<file path="src/rtl/m10k_matrix_mover.sv">
// m10k_matrix_mover: reads R rows from a single-port M10K into a local buffer,
//   then writes them back at a new base as a straight copy or transposed.
// Latency: start accepted at edge 0, writes in cycles 1+R+RD_LAT..2R+RD_LAT,
//   o_done pulses in cycle 2R+RD_LAT+1 (cycle 1 when R==0).
// Backpressure: none. The RAM is assumed to accept one access per cycle, and
//   i_start is ignored while o_busy is high.
// Ports: i_clk/i_rst clock and async reset; i_start/i_mode/i_rd_base/i_wr_base/
//   i_rows are the command; i_read_data is the RAM read data; o_address/o_wr_en/
//   o_write_data drive the RAM; o_busy/o_done/o_state report status.
module m10k_matrix_mover #(
  parameter int DATA_LEN     = 32,
  parameter int M            = 8,
  parameter int N            = 8,
  parameter int ADDRESS_SIZE = 4,
  parameter int RD_LAT       = 1
) (
  input  logic                      i_clk,
  input  logic                      i_rst,
  input  logic                      i_start,
  input  logic                      i_mode,
  input  logic [ADDRESS_SIZE-1:0]   i_rd_base,
  input  logic [ADDRESS_SIZE-1:0]   i_wr_base,
  input  logic [$clog2(M+1)-1:0]    i_rows,
  input  logic [DATA_LEN*N-1:0]     i_read_data,
  output logic [ADDRESS_SIZE-1:0]   o_address,
  output logic                      o_wr_en,
  output logic [DATA_LEN*N-1:0]     o_write_data,
  output logic                      o_busy,
  output logic                      o_done,
  output logic [2:0]                o_state
);

  localparam int RW = $clog2(M+1);
  localparam int IW = (M > 1) ? $clog2(M) : 1;
  localparam int W  = DATA_LEN*N;
  localparam bit TRANSPOSE_OK = (M == N);

  localparam logic [2:0] S_IDLE  = 3'd7;
  localparam logic [2:0] S_READ  = 3'd0;
  localparam logic [2:0] S_DRAIN = 3'd1;
  localparam logic [2:0] S_WRITE = 3'd2;
  localparam logic [2:0] S_DONE  = 3'd3;

  logic [2:0]              r_state;
  logic                    r_mode;
  logic [ADDRESS_SIZE-1:0] r_rd_base;
  logic [ADDRESS_SIZE-1:0] r_wr_base;
  logic [RW-1:0]           r_rows;
  logic [RW-1:0]           r_cnt;
  logic [1:0]              r_dcnt;
  logic [RD_LAT-1:0]       r_pv;
  logic [IW-1:0]           r_pidx [RD_LAT];
  logic [W-1:0]            r_buf  [M];

  logic [RW-1:0]           w_rows_eff;
  logic                    w_last;
  logic [IW-1:0]           w_cidx;
  logic [ADDRESS_SIZE-1:0] w_cnt_addr;
  logic [W-1:0]            w_tdat;

  // Transpose always moves a full square, so the requested row count is ignored.
  always_comb begin
    w_rows_eff = i_rows;
    if (TRANSPOSE_OK && i_mode)
      w_rows_eff = RW'(M);
    else if (i_rows > RW'(M))
      w_rows_eff = RW'(M);
  end

  assign w_last     = (RW'(r_cnt + 1'b1) == r_rows);
  assign w_cidx     = IW'(r_cnt);
  assign w_cnt_addr = ADDRESS_SIZE'(r_cnt);

  always_ff @(posedge i_clk or posedge i_rst) begin
    if (i_rst) begin
      r_state   <= S_IDLE;
      r_mode    <= 1'b0;
      r_rd_base <= '0;
      r_wr_base <= '0;
      r_rows    <= '0;
      r_cnt     <= '0;
      r_dcnt    <= '0;
    end else begin
      case (r_state)
        S_IDLE: begin
          if (i_start) begin
            r_mode    <= i_mode & TRANSPOSE_OK;
            r_rd_base <= i_rd_base;
            r_wr_base <= i_wr_base;
            r_rows    <= w_rows_eff;
            r_cnt     <= '0;
            r_state   <= (w_rows_eff == '0) ? S_DONE : S_READ;
          end
        end
        S_READ: begin
          if (w_last) begin
            r_cnt   <= '0;
            r_dcnt  <= '0;
            r_state <= S_DRAIN;
          end else begin
            r_cnt <= r_cnt + 1'b1;
          end
        end
        S_DRAIN: begin
          if (r_dcnt == 2'(RD_LAT-1)) r_state <= S_WRITE;
          else                        r_dcnt  <= r_dcnt + 1'b1;
        end
        S_WRITE: begin
          if (w_last) begin
            r_cnt   <= '0;
            r_state <= S_DONE;
          end else begin
            r_cnt <= r_cnt + 1'b1;
          end
        end
        S_DONE:  r_state <= S_IDLE;
        default: r_state <= S_IDLE;
      endcase
    end
  end

  // Valid/row-index shift chain: the tail lines up with the RAM returning
  // data for the address presented RD_LAT cycles earlier.
  always_ff @(posedge i_clk or posedge i_rst) begin
    if (i_rst) begin
      r_pv <= '0;
      for (int i = 0; i < RD_LAT; i++) r_pidx[i] <= '0;
    end else begin
      r_pv[0]   <= (r_state == S_READ);
      r_pidx[0] <= w_cidx;
      for (int i = 1; i < RD_LAT; i++) begin
        r_pv[i]   <= r_pv[i-1];
        r_pidx[i] <= r_pidx[i-1];
      end
    end
  end

  // Buffer contents need no reset; every row used is written before it is read.
  always_ff @(posedge i_clk) begin
    if (r_pv[RD_LAT-1]) r_buf[r_pidx[RD_LAT-1]] <= i_read_data;
  end

  generate
    if (TRANSPOSE_OK) begin : g_tp
      for (genvar j = 0; j < N; j++) begin : g_word
        assign w_tdat[DATA_LEN*j +: DATA_LEN] = r_buf[j][DATA_LEN*w_cidx +: DATA_LEN];
      end
    end else begin : g_no_tp
      assign w_tdat = '0;
    end
  endgenerate

  always_comb begin
    o_address    = '0;
    o_wr_en      = 1'b0;
    o_write_data = '0;
    case (r_state)
      S_READ: o_address = r_rd_base + w_cnt_addr;
      S_WRITE: begin
        o_wr_en      = 1'b1;
        o_address    = r_wr_base + w_cnt_addr;
        o_write_data = r_mode ? w_tdat : r_buf[w_cidx];
      end
      default: ;
    endcase
  end

  assign o_state = r_state;
  assign o_busy  = (r_state != S_IDLE);
  assign o_done  = (r_state == S_DONE);

endmodule

</file>
<file path="config.mk">
export PLATFORM = ihp-sg13g2
export DESIGN_NAME = m10k_matrix_mover
export DESIGN_NICKNAME = d
export VERILOG_FILES = /design/src/rtl/m10k_matrix_mover.sv
export SDC_FILE = /design/constraint.sdc
export NUM_CORES = 2
export LEC_CHECK = 0
export ABC_AREA = 1
export BUFFER_PORTS_ARGS = -buffer_cell sg13g2_buf_2
export CAP_MARGIN = 10
export CORE_UTILIZATION = 48
export DETAILED_ROUTE_END_ITERATION = 8
export GPL_TIMING_DRIVEN = 1
export HOLD_SLACK_MARGIN = 0.05
export PLACE_DENSITY = 0.69
export SLEW_MARGIN = 15
export SYNTH_ARGS = -nofsm -noshare
export SYNTH_HDL_FRONTEND = slang
export SYNTH_SLANG_ARGS = --single-unit
</file>
<file path="constraint.sdc">
create_clock -name i_clk -period 1.32 [get_ports i_clk]
set_clock_uncertainty 0.2 [all_clocks]
set_input_delay 0.198 -clock i_clk [delete_from_list [all_inputs] [get_ports i_clk]]
set_output_delay 0.198 -clock i_clk [all_outputs]
set_load 0.05 [all_outputs]
</file>
* Word-level counts from Yosys, hierarchy flattened
Memories as Yosys holds them, arrays and structs flattened. Cells that the tools add are included.
Operators by class: equal/unequal tests 11, mux-type cells 20, shift-type cells 8, reduce and logical (&&, ||, !) cells 10, magnitude comparators 1, add/subtract/negate cells 4
Operator list (count):
- variable part select 256 x 9 -> 32 bit | 8
- 2-to-1 mux 256 bit | 2
- 2-to-1 mux 4 bit | 4
- case mux 4 bit (2 select lines) | 2
- 2-to-1 mux 3 bit | 4
- case mux 3 bit (4 select lines) | 1
- inequality test 2 bit (second input constant) | 5
- adder 4 bit | 2
- == test 3 x 2 -> 1 bit (second input constant) | 2
- 2-to-1 mux 2 bit | 3
- adder 4 x 1 -> 4 bit (second input constant) | 1
- == test 4 bit | 1
- greater-than comparator 4 bit (second input constant) | 1
- logical NOT 4 bit | 1
- case mux 2 bit (2 select lines) | 1
- AND reduction 2 bit | 2
- AND reduction 4 bit | 1
- nonzero test 2 bit | 2
- == test 3 x 1 -> 1 bit (second input constant) | 1
- == test 3 bit (second input constant) | 1
- logical NOT 3 bit | 1
- 2-to-1 mux 1 bit | 3
- inequality test 3 bit (second input constant) | 1
- AND reduction 3 bit | 1
- other kinds (3) | 3
Storage, ports and cells: logic and storage cells 64, output and inout port bits 266, RAM bits 2048, memories kept 1, register bits 26, input port bits 272
Memories:
- r_buf | depth 8, bits a word 256, rd ports 9, clocked after memory_dff 0, write ports 1, RTL line 53 | logic [W-1:0] r_buf [M];

* Logic depth before layout (Yosys ltp)
depth in word-level cells 7, gate-level depth with buffers 13

* Least setup slack after synthesis
No wires, ideal clock.
kind reg2out, start point register r_cnt[0], end point output o_write_data[225], arrival time 1.495 ns, buffers on the path 6, cell stages (with the launch flop) 10, setup slack -0.573 ns, required time 0.922 ns, cell sequence dfrbpq_1 buf_8 buf_8 buf_8 buf_8 buf_4 buf_4 o21ai_1 nand2_1 nor4_1
On the way: longest elaborated chain between the ends 3, elaborated cells on any way between the ends 4
RTL lines:
- start, declared | RTL line 49 | logic [RW-1:0] r_cnt;
- start signal, assigned | RTL line 101 | r_cnt <= r_cnt + 1'b1;
- start signal, assigned | RTL line 113 | r_cnt <= r_cnt + 1'b1;
- variable part select 256 x 9 -> 32 bit or memory read (8 x 256 bit) (tied branches)
- 2-to-1 mux 256 bit * | RTL line 162 | o_write_data = r_mode ? w_tdat : r_buf[w_cidx];
- 2-to-1 mux 256 bit * | RTL line 157 | case (r_state)
- end, declared | RTL line 27 | output logic [DATA_LEN*N-1:0] o_write_data,
Mark *: on every way between the ends. The rest lies on a longest branch, timed or not.

* Worst setup path after layout
start point register r_cnt[0], end point output o_write_data[98]
Same word-level chain as after synthesis.

==> reports/metrics.yaml <==
yosys:
  synth_flop_cell: "dfrbpq_1"
  yosys.area_share.simple_pct: 19.45
  synth_compound_area_share_pct: 20.94
  yosys.area.top_type: "dfrbpq_1"
  synth_top_cell_area_share_pct: 49.72
  synth_xor_area_share_pct: 0.05682
  ys_seq_area_share_pct: 49.72
  syn-instance-count: 13470
  muxShareOfSynthArea_pct: 0.07103
  synthDistinctLibCells: 36
  mappedNetlistArea_sq_um: 204400
  syn_area_per_cell_sq_um: 15.17
  synth_area_leaders: "dfrbpq_1, nand2_1, o21ai_1"
  synth_comb_area_leader: "compound AO/OA/AOI/OAI gates"
  yosysWarnings: 1
  ys_ff_latch: 2074
clock_tree:
  tritoncts: "built"
  clock-sinks: 2074
  htree_levels: 6
  cts_made_buffers: 341
  clk_latency_ps: 470
  cts_root_buffer: "buf_16"
  clk_pin_slew_ps: 30
  max-clock-path-buffers: 4
drt:
  drtIter0Drc: 14830
  wl_metal4_mm: 106.3
  wl_metal3_mm: 355.2
  firstDrtPassIters: 5
  wl_per_cell_um: 40.06
  metal2_length_mm: 333.8
  drt_wl_total_mm: 805.0
  ant_nets: 0
  num_vias: 130900
  top_layer_used: "Metal5"
  vias_per_cell: 6.512
  route.detailed.drc: 0
sta:
  min_period_ps: 2946
  fanout_violations: 1
  min_period_over_period_pct: 223.2
  rsz0062_at_grt: "true"
  fmaxAchievable_mhz: 339.4
  fin_setup_tns_ps: -469780
  hold_viol: 0
  report.final.slew_viol_count: 0
  hold_slack_ps: 87.22
  fin_ws_ps: -1626
  slew_headroom_pct: 62.92
  finalSetupViolCount: 1939
  tightestPinTransition_ps: 929.7
run:
  cap_violations: 0
final_layout:
  areaGrowthSynthToFinish_pct: 42.03
  final_layout_size_suffix_gt1_share_pct: 16.63
  fin_nets: 20340
critical_path:
  required_ps: 920
  cp_max_fo: 8
  r2r_cells: 13
  cp_slowest_cell: "a221oi_1"
  critical_path.max_stage_delay_ps: 740
  reg2reg_slack_ps: -1050
  start_kind: "register"
  worstSetupEndpointType: "primary output"
  crit_type: "register to primary output"
  worstPathArrival_ps: 2550
  r2r-end: "r_cnt[1]"
  r2r-start: "r_cnt[2]"
  path_cells: "buf_8, buf_8, buf_2, buf_4, nand2_1, nand3_1, a21oi_1, a221oi_1, buf_8, buf_16"
  crit_top_cell: "buf_8"
place:
  hpwl_mm: 642.3
  port_buffers: 537
  gp_congestion: 0.6091
worst_hold_path:
  min_from: "r_buf[0][233]"
  holdCritPathClass: "register to register"
  whs_endpoint: "r_buf[0][233]"
  whs_path_depth: 2
global_routing:
  grt.total_usage_pct: 20.78
  grt_max_degree: 17
  antenna_found_initial: 43
  grt_overflow: 0
  grt_pass1_vias: 118400
  grt_pass1_wl_mm: 1080
floorplanning:
  die_h_um: 687.5
  die_area_sq_um: 472700
  die_width_um: 687.5
  nWellTaps: 0
  initial_utilization_pct: 48.22
  core_sq_um: 423800
  num_rows: 172
  ios: 538
pwr:
  ir_drop_mv: 57.11
  power_density_nw_per_um2: 1144
  p_leak_nw: 11020
run_status:
  violations: "fanout limit, setup timing"
  outcome: "finished, violations left"
## through the flow
step | utilization, % | cells | power, mW | worst slack, ps | area [sq um]
final | 68.49 | 20090 | 332.2 | -1626 | 290300
after global routing | 68.48 | 20090 | 342.6 | -2007 | 290200
after CTS | 67.15 | 19980 | 318.1 | -1788 | 284600
after detailed placement | 60.82 | 19220 | 249.7 | -1577 | 257800
after global placement | 60.80 | 19210 | 247.3 | -1526 | 257700
after floorplan | - | 15520 | 189.0 | -507.4 | 222100
## report_power, final
| part | internal [mW] | switching, mW |
|---|---|---|
| combinational | 63.6 | 84.2 |
| clock | 39.1 | 21.3 |
| sequential | 112 | 11.6 |
## logic make-up (layout without fill, tap and decap cells)
logic type | Yosys count | count (layout)
other cells | 1 | 2064
flops | 2074 | 2074
simple gates | 5042 | 5042
compound gates | 4496 | 4496
xor+xnor | 8 | 8
mux | 8 | 8
buf+inv | 1839 | 6402
## Yosys cell counts (3+ instances only)
cell type / instances
nand2_1: 3244
a21o_1: 76
nand4_1: 144
nor2b_1: 172
nor2_1: 354
buf_4: 448
dfrbpq_1: 2074
buf_1: 66
nand2_2: 13
o21ai_1: 2565
nand3b_1: 14
buf_2: 438
nor3_2: 3
a21oi_1: 1255
and2_1: 64
nor3_1: 70
xnor2_1: 7
nor2_2: 6
inv_2: 7
a22oi_1: 421
nand3_1: 812
nand2b_1: 92
inv_4: 3
a221oi_1: 179
inv_1: 651
mux2_1: 8
and3_1: 31
nor4_1: 19
buf_8: 223
## worst max-delay path, delay by kind of cell, from the launching register on
kind                   cells  cell delay [ps]
AOI/OAI and AO/OA          2              840
buffers and inverters      6              830
and+or+nand+nor            2              170
DFF                        1              220
## sequential cells by signal (all words and copies together) (netlist names)
name / cells
o_state: 3
r_cnt: 4
r_rd_base: 4
r_buf: 2048
r_wr_base: 4
r_pv: 1
r_mode: 1
r_dcnt: 2
r_rows: 4
r_pidx: 3
## layout make-up
type                       count  area, sq um
tie                         2048        14860
sequential                  2074       101600
timing repair buffer        5385        68980
antenna                       16        87.09
inverter                     662         3752
clock inverter                 1        5.443
fill                       19930       133500
multi-input combinational   9554        84900
clock buffer                 354        16060
## cell usage in the layout, fill, tap and decap left out, types with 18 or more instances in the layout
cell	Yosys	routed
dlygate4sd3_1	0	322
nor2b_2	2	18
inv_1	651	650
nand4_1	144	144
buf_4	448	502
buf_2	438	1026
nor2_2	6	37
buf_8	223	741
buf_1	66	2548
nor3_1	70	23
nor2b_1	172	156
nand2b_1	92	90
a221oi_1	179	179
nand2_1	3244	3165
nor2_1	354	323
a21oi_2	0	230
o21ai_1	2565	2565
tiehi	1	2048
a21oi_1	1255	1025
and3_2	0	20
nand2_2	13	92
buf_16	2	600
dfrbpq_1	2074	2071
nand3_1	812	812
nor3_2	3	50
and2_1	64	63
a22oi_1	421	421
a21o_1	76	76
## layer usage
layer	vias to the layer above	global-route usage (%)
Metal1	58980	-
Metal2	61510	45.93
Metal3	9911	33.71
Metal4	463	4.242
Metal5	-	0.5143
## timing repair
item | 4_1_cts | 5_1_grt
hold endpoints to repair | 2093 | 19
setup buffers | 101 | 115
gates resized for setup | 592 | 509
pin swaps | 150 | 205
hold buffers | 305 | 17
endpoints found under the setup margin | 1801 | 2258
gates cloned | 0 | 0
## worst max path at each step
stage	cells after the start	slack, ps	start	endpoint
after floorplan	12	-510	r_cnt[1]	o_write_data[51]
after global placement	11	-1530	r_cnt[0]	o_write_data[98]
after detailed placement	12	-1580	r_cnt[2]	o_write_data[20]
after CTS	8	-1790	r_cnt[0]	o_write_data[98]
after global routing	11	-2010	r_cnt[0]	o_write_data[98]
final	10	-1630	r_cnt[0]	o_write_data[98]
(Power assumes the default switching activity.)
